[config.mk]
export PLATFORM = ihp-sg13g2
export DESIGN_NAME = seq_shift_add_mult
export DESIGN_NICKNAME = d
export VERILOG_FILES = /design/src/rtl/seq_shift_add_mult_pkg.sv /design/src/rtl/seq_shift_add_mult_adder.sv /design/src/rtl/seq_shift_add_mult.sv
export SDC_FILE = /design/constraint.sdc
export NUM_CORES = 1
export LEC_CHECK = 0
export ABC_AREA = 1
export BUFFER_PORTS_ARGS = -buffer_cell sg13g2_buf_2
export CAP_MARGIN = 20
export CORE_MARGIN = 20
export CORE_UTILIZATION = 54
export CTS_CLUSTER_DIAMETER = 60
export CTS_CLUSTER_SIZE = 4
export DETAILED_ROUTE_END_ITERATION = 8
export HOLD_SLACK_MARGIN = 0.03
export PLACE_DENSITY = 0.88
export SYNTH_ARGS = -nofsm -noshare
export SYNTH_HDL_FRONTEND = slang
export SYNTH_SLANG_ARGS = --single-unit
[constraint.sdc]
create_clock -name clk -period 4.4 [get_ports clk]
set_input_delay 0.44 -clock clk [delete_from_list [all_inputs] [get_ports clk]]
set_output_delay 0.44 -clock clk [all_outputs]
set_load 0.05 [all_outputs]
[src/rtl/seq_shift_add_mult_pkg.sv]
// Shared definitions for the sequential shift-and-add multiplier.
//   state_t     : FSM encoding (IDLE/RUN/DONE)
//   MULT_WIDTH  : default operand width; product is 2*MULT_WIDTH bits
package seq_shift_add_mult_pkg;

   localparam int MULT_WIDTH = 32;

   typedef enum logic [1:0] {
      ST_IDLE = 2'd0,
      ST_RUN  = 2'd1,
      ST_DONE = 2'd2
   } state_t;

endpackage

[src/rtl/seq_shift_add_mult_adder.sv]
// adderN: plain size-bit unsigned adder, carry out discarded.
//   a_i, b_i : addends (size bits)
//   sum_o    : a_i + b_i modulo 2**size
module adderN #(
   parameter int size = 64
) (
   input  logic [size-1:0] a_i,
   input  logic [size-1:0] b_i,
   output logic [size-1:0] sum_o
);

   assign sum_o = a_i + b_i;

endmodule

[src/rtl/seq_shift_add_mult.sv]
// Unsigned sequential shift-and-add multiplier, WIDTH x WIDTH -> 2*WIDTH.
// One partial product per ce-qualified cycle, fixed WIDTH-cycle latency.
//   clk, clr (async, active-high), ce : clock, reset, step enable
//   in_valid/in_ready, a, b           : operand handshake
//   out_valid/out_ready, product      : result handshake, product held in DONE
//   busy                              : high in RUN or DONE
//
//   state   | meaning
//   --------+---------------------------------------------
//   ST_IDLE | waiting for operands, in_ready high
//   ST_RUN  | one shift/add step per ce cycle, WIDTH steps
//   ST_DONE | product valid, waiting for out_ready
module seq_shift_add_mult
   import seq_shift_add_mult_pkg::*;
#(
   parameter int WIDTH = MULT_WIDTH
) (
   input  logic               clk,
   input  logic               clr,
   input  logic               ce,
   input  logic               in_valid,
   output logic               in_ready,
   input  logic [WIDTH-1:0]   a,
   input  logic [WIDTH-1:0]   b,
   output logic               out_valid,
   input  logic               out_ready,
   output logic [2*WIDTH-1:0] product,
   output logic               busy
);

   localparam int CNT_W = $clog2(WIDTH) + 1;
   localparam logic [CNT_W-1:0] CNT_LAST = CNT_W'(WIDTH - 1);

   state_t             state_q,  state_d;
   logic [2*WIDTH-1:0] product_q, product_d;
   logic [2*WIDTH-1:0] mcand_q,   mcand_d;
   logic [WIDTH-1:0]   mplier_q,  mplier_d;
   logic [CNT_W-1:0]   count_q,   count_d;
   logic [2*WIDTH-1:0] sum;

   adderN #(.size(2*WIDTH)) u_adder (
      .a_i   (product_q),
      .b_i   (mcand_q),
      .sum_o (sum)
   );

   // in_ready drops as soon as clr is asserted, without waiting for the flop.
   assign in_ready  = ~clr & (state_q == ST_IDLE);
   assign out_valid = (state_q == ST_DONE);
   assign busy      = (state_q == ST_RUN) | (state_q == ST_DONE);
   assign product   = product_q;

   always_ff @(posedge clk or posedge clr) begin
      if (clr) begin
         state_q   <= ST_IDLE;
         product_q <= '0;
         mcand_q   <= '0;
         mplier_q  <= '0;
         count_q   <= '0;
      end else if (ce) begin
         state_q   <= state_d;
         product_q <= product_d;
         mcand_q   <= mcand_d;
         mplier_q  <= mplier_d;
         count_q   <= count_d;
      end
   end

   always_comb begin
      state_d   = state_q;
      product_d = product_q;
      mcand_d   = mcand_q;
      mplier_d  = mplier_q;
      count_d   = count_q;
      unique case (state_q)
         ST_IDLE: begin
            if (in_valid && in_ready) begin
               mcand_d   = {{WIDTH{1'b0}}, a};
               mplier_d  = b;
               product_d = '0;
               count_d   = '0;
               state_d   = ST_RUN;
            end
         end
         ST_RUN: begin
            if (mplier_q[0]) begin
               product_d = sum;
            end
            mcand_d  = mcand_q << 1;
            mplier_d = mplier_q >> 1;
            count_d  = count_q + 1'b1;
            // No early exit on a zero multiplier: latency is always WIDTH steps.
            if (count_q == CNT_LAST) begin
               state_d = ST_DONE;
            end
         end
         ST_DONE: begin
            if (out_ready) begin
               state_d = ST_IDLE;
            end
         end
         default: begin
            state_d = ST_IDLE;
         end
      endcase
   end

endmodule

==> results_dict.tcl, run 1 <==
set metrics [dict create \
    status "finished, violations left" \
    violations "fanout limit" \
    synth_nets 1587 \
    grt_usage 0.09843 \
    ff2ff_path_depth 37 \
    hp-start "b[31]" \
    ant_nets 0 \
    final_util 0.6351 \
    routed-wl-metal3_um 16270 \
    synthXorXnorAreaFrac 0.005325 \
    start_kind "flip-flop" \
    netlist_area_mm2 0.01908 \
    cp_slowest_cell "dfrbpq_1" \
    yosysWarnings 1 \
    ys_seq_area_frac 0.4313 \
    portBuffers 135 \
    grt_start_max_net_pins 17 \
    crit_cells 37 \
    p_total_w 0.006657 \
    core.rowCount 49 \
    core_mm2 0.03476 \
    first_pass_iters 4 \
    drv_fanout 1 \
    crit_required_ns 4.64 \
    drv_slew 0 \
    worstHoldPathType "input port to flip-flop" \
    skew_ns 0.009556 \
    cts_resized 0 \
    ys_ff_latch 168 \
    period_share 0.6636 \
    die_h_um 228.0 \
    grt_pass1_wl_um 61570 \
    synth.area.mux_share 0 \
    die_x_um 228.0 \
    synth_cell_types 26 \
    yosys.area_share.simple 0.2810 \
    synthToLayoutAreaGrowth_pct 15.71 \
    synth.area.top_cells "dfrbpq_1, nand2_1, a21oi_1" \
    post-place-cells 1695 \
    relSlewSlack 0.8334 \
    r2r-end "product[61]" \
    crit_family "simple AND/OR/NAND/NOR gates" \
    yosysTopAreaCellShare 0.4313 \
    final_common_cell "nand2_1" \
    synth-compound-area-share 0.1944 \
    ctsHtreeMaxLevel 5 \
    post-route-drc-count 0 \
    nNetsFinal 1815 \
    regToRegSetupSlack_ns 1.48 \
    cts_setup_buffers 0 \
    diodes 0 \
    num_io_pins 136 \
    cts_tree "built" \
    power_density_mw_per_mm2 301.5 \
    fin_cells 1752 \
    crit_fanout 4 \
    rsz0062_at_grt "false" \
    die-area_mm2 0.05197 \
    synth_top_area_cell "dfrbpq_1" \
    syn_inst 1518 \
    critical_path_class "flip-flop to flip-flop" \
    wl_metal4_um 1905 \
    synth_comb_area_leader "simple AND/OR/NAND/NOR gates" \
    finalCriticalPeriod_ns 2.920 \
    wl_per_cell_um 21.76 \
    path_clk_slew_ns 0.03 \
    synth.avg_cell_area_um2 12.57 \
    globalplace.congestion 0.5452 \
    r2r_start "product[1]" \
    drt-initial-drc-count 470 \
    hold_viol 0 \
    drv_cap 0 \
    metal2Wirelength_um 19950 \
    whs_path_depth 3 \
    avgViaCountPerCell 5.862 \
    cts-root-buf "buf_8" \
    crit_arrival_ns 3.16 \
    endpoint_kind "flip-flop" \
    hold_end "mplier_q[31]" \
    postCtsHoldBufs 0 \
    numCtsBuffers 49 \
    peakVddDrop_uv 7626 \
    clock_sinks 168 \
    cts_buffer_depth 3 \
    dp_hpwl_um 30530 \
    fin_tns_setup_ns 0 \
    start_util 0.5489 \
    route.vias.total 10271 \
    antenna_found_initial 0 \
    setup_viol 0 \
    p_leak_nw 909.6 \
    worst-path-buf-inv 0 \
    path_common_cell "nand2_2" \
    drive_gt1_frac 0.1473 \
    grt.overflow.total 0 \
    tapCellCount 0 \
    mostFrequentLayoutCells "nand2_1, inv_1, nor2_1" \
    holdWs_ns 0.2584 \
    max_freq_mhz 342.5 \
    wl_um 38120 \
    insertion_delay_ns 0.37 \
    worstMarginPinSlew_ns 0.4177 \
    critical-path-max-stage-delay_ns 0.21 \
    first_global_vias 10005 \
]
synthesized netlist by cell type (all sizes together):
library cell  number
xor2               2
dfrbpq           168
nand2b             8
a221oi             3
and2              10
nor2b             39
o21ai            177
a21oi            190
nor2             232
nand2            325
buf               50
nand4              1
a21o              26
nand3             40
nor3               8
inv              226
xnor2              5
nand3b             6
nor4               2
worst max path at each step:
| stage | start | endpoint | slack (ns) |
|---|---|---|---|
| 2_1_floorplan | clr | product[17] | 0.12 |
| 6_report | product[1] | product[61] | 1.48 |
| 4_1_cts | product[1] | product[61] | 1.53 |
| 5_1_grt | product[1] | product[61] | 1.12 |
| 3_5_place_dp | product[1] | product[61] | 1.53 |
| 3_3_place_gp | product[1] | product[61] | 1.69 |
layer usage:
metal   global-route usage  share of wire  vias up
Metal1                   -              -     5415
Metal2              0.2560           0.52     4550
Metal3              0.1482           0.43      306
Metal4            0.001616          0.050        0
Metal5                   0              0        -
tightest hold or removal path, delay by kind of cell:
family,cells,cell delay (ns)
AO/OA/AOI/OAI,1,0.04
buffers and inverters,1,0.06
AND/OR/NAND/NOR,1,0.04
kinds of logic after synthesis:
| group | count (synthesis) |
|---|---|
| and+or+nand+nor | 671 |
| AOI/OAI and AO/OA | 396 |
| buffers and inverters | 276 |
| DFF | 168 |
| xor gates and xnor gates | 7 |
per-stage QoR:
step                      setup slack, ns  cell area (um2)
final                               1.480            22080
after global routing                1.124            22080
after CTS                           1.531            22080
after detailed placement            1.533            20530
after global placement              1.688            20530
after floorplan                    0.1230            19080
state kept, by name (all words and copies together) (netlist names):
register  flops
product      64
state_q       2
count_q       6
mplier_q     32
mcand_q      64
layout make-up:
| class | instances | area (um2) |
|---|---|---|
| Clock buffer | 49 | 1504 |
| Sequential cell | 168 | 8230 |
| Clock inverter | 8 | 43.55 |
| Fill cell | 1860 | 12680 |
| Multi-Input combinational cell | 1074 | 9172 |
| Timing Repair Buffer | 227 | 1892 |
| Inverter | 226 | 1236 |
power by group:
group	internal, W	switching [W]
logic	0.000652	0.00145
registers	0.00276	0.000218
clock network	0.00108	0.000495
total	0.00449	0.00217
No activity file was read; power rests on OpenSTA's default activity.
==> inputs of run 2 (changes only) <==
Settings changed: ABC_AREA 1 to 0, CORE_UTILIZATION 54 to 55, PLACE_DENSITY 0.88 to 0.85.
Clock period 4.4 ns to 2.89 ns, I/O delays scaled along.
==> results_dict.tcl, run 2 <==
set metrics [dict create \
    n_fill_cell 1979 \
    avgViaCountPerCell 6.457 \
    synth.area.top_cells "dfrbpq_1, o21ai_1, nand2_1" \
    hold_viol 0 \
    diodes 0 \
    post-place-ws_ns 0.2695 \
    cts_tree "built" \
    seq_area_mm2 0.008230 \
    postCtsHoldBufs 0 \
    max_freq_mhz 379.8 \
    yosys-top-cells-count "o21ai_1, nand2_1, dfrbpq_1" \
    ys_seq_area_frac 0.3830 \
    ant_nets 0 \
    num_io_pins 136 \
    tapCellCount 0 \
    status "finished, violations left" \
    multi_input_area_mm2 0.01125 \
    clock_sinks 168 \
    endpoint_kind "flip-flop" \
    route.vias.total 11384 \
    drive_gt1_frac 0.1123 \
    cts_buffer_depth 3 \
    core.rowCount 51 \
    power_density_mw_per_mm2 459.4 \
    cts_resized 0 \
    critical_path_class "flip-flop to flip-flop" \
    metal2Wirelength_um 22390 \
    worstHoldPathType "input port to flip-flop" \
    fin_tns_setup_ns 0 \
    crit_required_ns 3.14 \
    peakVddDrop_uv 7624 \
    globalplace.congestion 0.5481 \
    synthToLayoutAreaGrowth_pct 10.87 \
    drv_cap 0 \
    crit_family "compound AO/OA/AOI/OAI gates" \
    drt-initial-drc-count 668 \
    skew_ns 0.01365 \
    start_kind "flip-flop" \
    post-place-cells 1705 \
    final_util 0.6266 \
    grt_usage 0.1017 \
    synth_top_area_cell "dfrbpq_1" \
    wl_metal4_um 2038 \
    synth.avg_cell_area_um2 13.55 \
    wl_um 43980 \
    yosysMostFrequentCell "o21ai_1" \
    p_leak_nw 1030 \
    path_clk_slew_ns 0.03 \
    synth_top_flop_cell "dfrbpq_1" \
    wl_per_cell_um 24.94 \
    synth_nets 1655 \
    rsz0062_at_grt "false" \
    syn_inst 1586 \
    cp_slowest_cell "o21ai_1" \
    crit_fanout 6 \
    grt.overflow.total 0 \
    yosysTopAreaCellShare 0.3830 \
    yosysWarnings 1 \
    worst-path-buf-inv 0 \
    ctsHtreeMaxLevel 5 \
    post-route-drc-count 0 \
    netlist_area_mm2 0.02149 \
    finalWorstSetupSlack_ns 0.2569 \
    routed.top_layer "Metal4" \
    die-area_mm2 0.05649 \
    relSlewSlack 0.8672 \
    fin_cells 1763 \
    die_h_um 237.7 \
    portBuffers 135 \
    mostFrequentLayoutCells "o21ai_1, nand2_1, dfrbpq_1" \
    violations "fanout limit" \
    finalCriticalPeriod_ns 2.633 \
    synth_cell_types 35 \
    core_mm2 0.03803 \
    insertion_delay_ns 0.38 \
    first_global_vias 11316 \
    critical-path-max-stage-delay_ns 0.26 \
    grt_start_max_net_pins 17 \
    cts-root-buf "buf_8" \
    nNetsFinal 1826 \
    drv_fanout 1 \
    final_common_cell "o21ai_1" \
    routed-wl-metal3_um 19550 \
    path_common_cell "o21ai_1" \
    first_pass_iters 4 \
    dp_hpwl_um 34080 \
    grt_pass1_wl_um 70700 \
    period_share 0.9111 \
    crit_arrival_ns 2.88 \
    antenna_found_initial 0 \
    numCtsBuffers 49 \
    worstMarginPinSlew_ns 0.3331 \
    start_util 0.5651 \
    ys_ff_latch 168 \
    die_x_um 237.7 \
    drv_slew 0 \
    cp_cell_sequence "nand2_1, a221oi_1, nand2_1, a221oi_1, o21ai_1, a21o_1, a21o_1, a21oi_1, o21ai_1, a21oi_1, a21o_1, o21ai_1, xor2_1, or3_1, o21ai_1" \
    setup_viol 0 \
]
-- run 2: routing by layer --
| metal | vias to the layer above | GRT usage |
|---|---|---|
| Metal1 | 5801 | - |
| Metal4 | 0 | 0.001910 |
| Metal3 | 372 | 0.1619 |
| Metal2 | 5211 | 0.2528 |
| Metal5 | - | 0 |
-- run 2: final cells by class --
class / instances / area share
multi-input combinational: 1163 / 0.4722
sequential: 168 / 0.3454
timing repair buffer: 275 / 0.09456
clock buffer: 49 / 0.06312
inverter: 100 / 0.02292
clock inverter: 8 / 0.001827
-- run 2: final timing paths --
kind / cells past startpoint / end / slack, ns / from
max: 15 / product[58] / 0.26 / mcand_q[3]
min: 3 / mplier_q[31] / 0.09 / b[31]
max reg2reg: 15 / product[58] / 0.26 / mcand_q[3]
min reg2reg: 2 / mplier_q[31] / 0.28 / mplier_q[31]
max in group asynchronous: 6 / mplier_q[10] / 1.81 / clr
min in group asynchronous: 2 / mcand_q[61] / 0.19 / clr
-- run 2: timing repair --
item	in CTS	in global routing
endpoints found under the setup margin	0	2
setup buffers	0	1
hold endpoints to repair	0	0
-- run 2: where the power goes --
group	internal, W	total [W]	switching [W]
clock network	0.00165	0.00244	0.000788
registers	0.00423	0.00487	0.000643
logic	0.00135	0.00364	0.00228
-- run 2: stage by stage --
step                      hold WS, ns  area [um2]  power, W
after floorplan                0.2612       21500  0.007722
after global placement         0.2704       22270  0.008313
after detailed placement       0.2762       22270  0.008460
after CTS                     0.06600       23820   0.01093
after global routing          0.06518       23830   0.01155
final                         0.08973       23830   0.01095
-- run 2: cell families (layout without fill, tap and decap cells) --
| family | Yosys count | after routing | share of synthesized area |
|---|---|---|---|
| mux | 7 | 7 | 0.005910 |
| xor+xnor | 100 | 100 | 0.06754 |
| compound gates | 477 | 477 | 0.2199 |
| flops | 168 | 168 | 0.3830 |
| buf+inv | 255 | 432 | 0.09354 |
| simple gates | 579 | 579 | 0.2301 |
-- run 2: tightest hold or removal path, stage by stage --
cell and delay, ns:
buf_2 0.06, nand2b_1 0.04, o21ai_1 0.05
==> inputs of run 3 (changes only) <==
Settings changed: RECOVER_POWER set to 100.
==> results_dict.tcl, run 3 (synthesis results as in run 2) <==
set metrics [dict create \
    status "finished, violations left" \
    violations "fanout limit" \
    die-area_mm2 0.05649 \
    path_clk_slew_ns 0.03 \
    critical-path-max-stage-delay_ns 0.25 \
    postPlaceCellArea_mm2 0.02227 \
    endpoint_kind "flip-flop" \
    max_freq_mhz 374.6 \
    clock_sinks 168 \
    wl_um 44000 \
    postCtsHoldBufs 0 \
    numCtsBuffers 49 \
    peakVddDrop_uv 8591 \
    drive_gt1_frac 0.06977 \
    portBuffers 135 \
    globalplace.congestion 0.5481 \
    grt_pass1_wl_um 70700 \
    worstMarginPinSlew_ns 0.3508 \
    drv_slew 0 \
    die_x_um 237.7 \
    period_share 0.9237 \
    critical_path_class "flip-flop to flip-flop" \
    rsz0062_at_grt "false" \
    cts_resized 0 \
    n_fill_cell 2014 \
    crit_arrival_ns 2.93 \
    tapCellCount 0 \
    crit_fanout 6 \
    fin_cells 1763 \
    p_leak_nw 1027 \
    worst-path-buf-inv 1 \
    cts_buffer_depth 3 \
    post-place-cells 1705 \
    insertion_delay_ns 0.38 \
    synthToLayoutAreaGrowth_pct 10.19 \
    seq_area_mm2 0.008230 \
    first_pass_iters 5 \
    crit_required_ns 3.15 \
    cts-root-buf "buf_8" \
    drv_fanout 1 \
    avgViaCountPerCell 6.470 \
    grt_usage 0.1017 \
    ant_nets 0 \
    mostFrequentLayoutCells "o21ai_1, buf_1, nand2_1" \
    cts_tree "built" \
    setup_viol 0 \
    dp_hpwl_um 34080 \
    power_density_mw_per_mm2 459.7 \
    first_global_vias 11316 \
    drt-initial-drc-count 638 \
    grt_start_max_net_pins 17 \
    core_mm2 0.03803 \
    core.rowCount 51 \
    post-route-drc-count 0 \
    finalCriticalPeriod_ns 2.670 \
    relSlewSlack 0.8601 \
    diodes 0 \
    skew_ns 0.01369 \
    die_h_um 237.7 \
    wl_per_cell_um 24.96 \
    start_kind "flip-flop" \
    drv_cap 0 \
    start_util 0.5651 \
    num_io_pins 136 \
    ctsHtreeMaxLevel 5 \
    worstHoldPathType "input port to flip-flop" \
    cp_slowest_cell "dfrbpq_1" \
    multi_input_area_mm2 0.01124 \
    fin_tns_setup_ns 0 \
    nNetsFinal 1826 \
    route.vias.total 11407 \
    hold_viol 0 \
    final_common_cell "o21ai_1" \
    fin_area_mm2 0.02368 \
    crit_family "compound AO/OA/AOI/OAI gates" \
    antenna_found_initial 0 \
    cp_cell_sequence "nand2_1, a221oi_1, a22oi_1, nor3_2, or3_1, nand3_1, buf_1, a21oi_2, a22oi_1, nor3_2, o21ai_1, a21oi_1, o21ai_1, xor2_1, a21o_1, a21o_1" \
    grt.overflow.total 0 \
]
[run 3: routing by layer]
layer   part of all wire  routed length (um)  track usage  vias to the layer above
Metal5                 0                   0            0                        -
Metal4             0.044                1948     0.001910                        0
Metal3              0.45               19600       0.1619                      345
Metal2              0.51               22440       0.2528                     5259
Metal1                 -                   -            -                     5803
[run 3: tightest hold or removal path, cell delays in order]
cell	delay, ns
buf_2	0.06
nand2b_1	0.04
o21ai_1	0.05
[run 3: power breakdown]
| part | internal [W] | switching, W |
|---|---|---|
| Combinational | 0.00129 | 0.00228 |
| Sequential | 0.00423 | 0.000640 |
| Clock | 0.00165 | 0.000790 |
| Total | 0.00717 | 0.00371 |
[run 3: layout make-up]
cell class / instances / share of cell area
timing repair buffer: 275 / 0.08940
clock inverter: 8 / 0.001839
multi-input combinational: 1163 / 0.4748
sequential: 168 / 0.3475
clock buffer: 49 / 0.06351
inverter: 100 / 0.02298
[run 3: repair_timing]
| action | in CTS | in global routing |
|---|---|---|
| setup buffers | 0 | 1 |
| hold endpoints to repair | 0 | 0 |
| endpoints found under the setup margin | 0 | 2 |
[run 3: path summary, 6_finish.rpt]
path,start,end,slack [ns],cells after the start
setup / recovery,mcand_q[3],product[52],0.22,16
hold / removal,b[31],mplier_q[31],0.09,3
setup reg to reg,mcand_q[3],product[52],0.22,16
hold reg to reg,mplier_q[31],mplier_q[31],0.28,2
max in group asynchronous,clr,mplier_q[10],1.65,6
min in group asynchronous,clr,mcand_q[61],0.27,2
[run 3: metrics by stage]
step | hold WS, ns | utilization | total power, W | setup WS (ns)
floorplan | 0.2612 | - | 0.007722 | 0.4137
global placement | 0.2704 | 0.5855 | 0.008313 | 0.3817
detailed placement | 0.2762 | 0.5855 | 0.008460 | 0.2695
CTS | 0.06600 | 0.6262 | 0.01093 | 0.2420
global route | 0.06518 | 0.6227 | 0.01149 | 0.02434
finish | 0.08820 | 0.6227 | 0.01089 | 0.2205
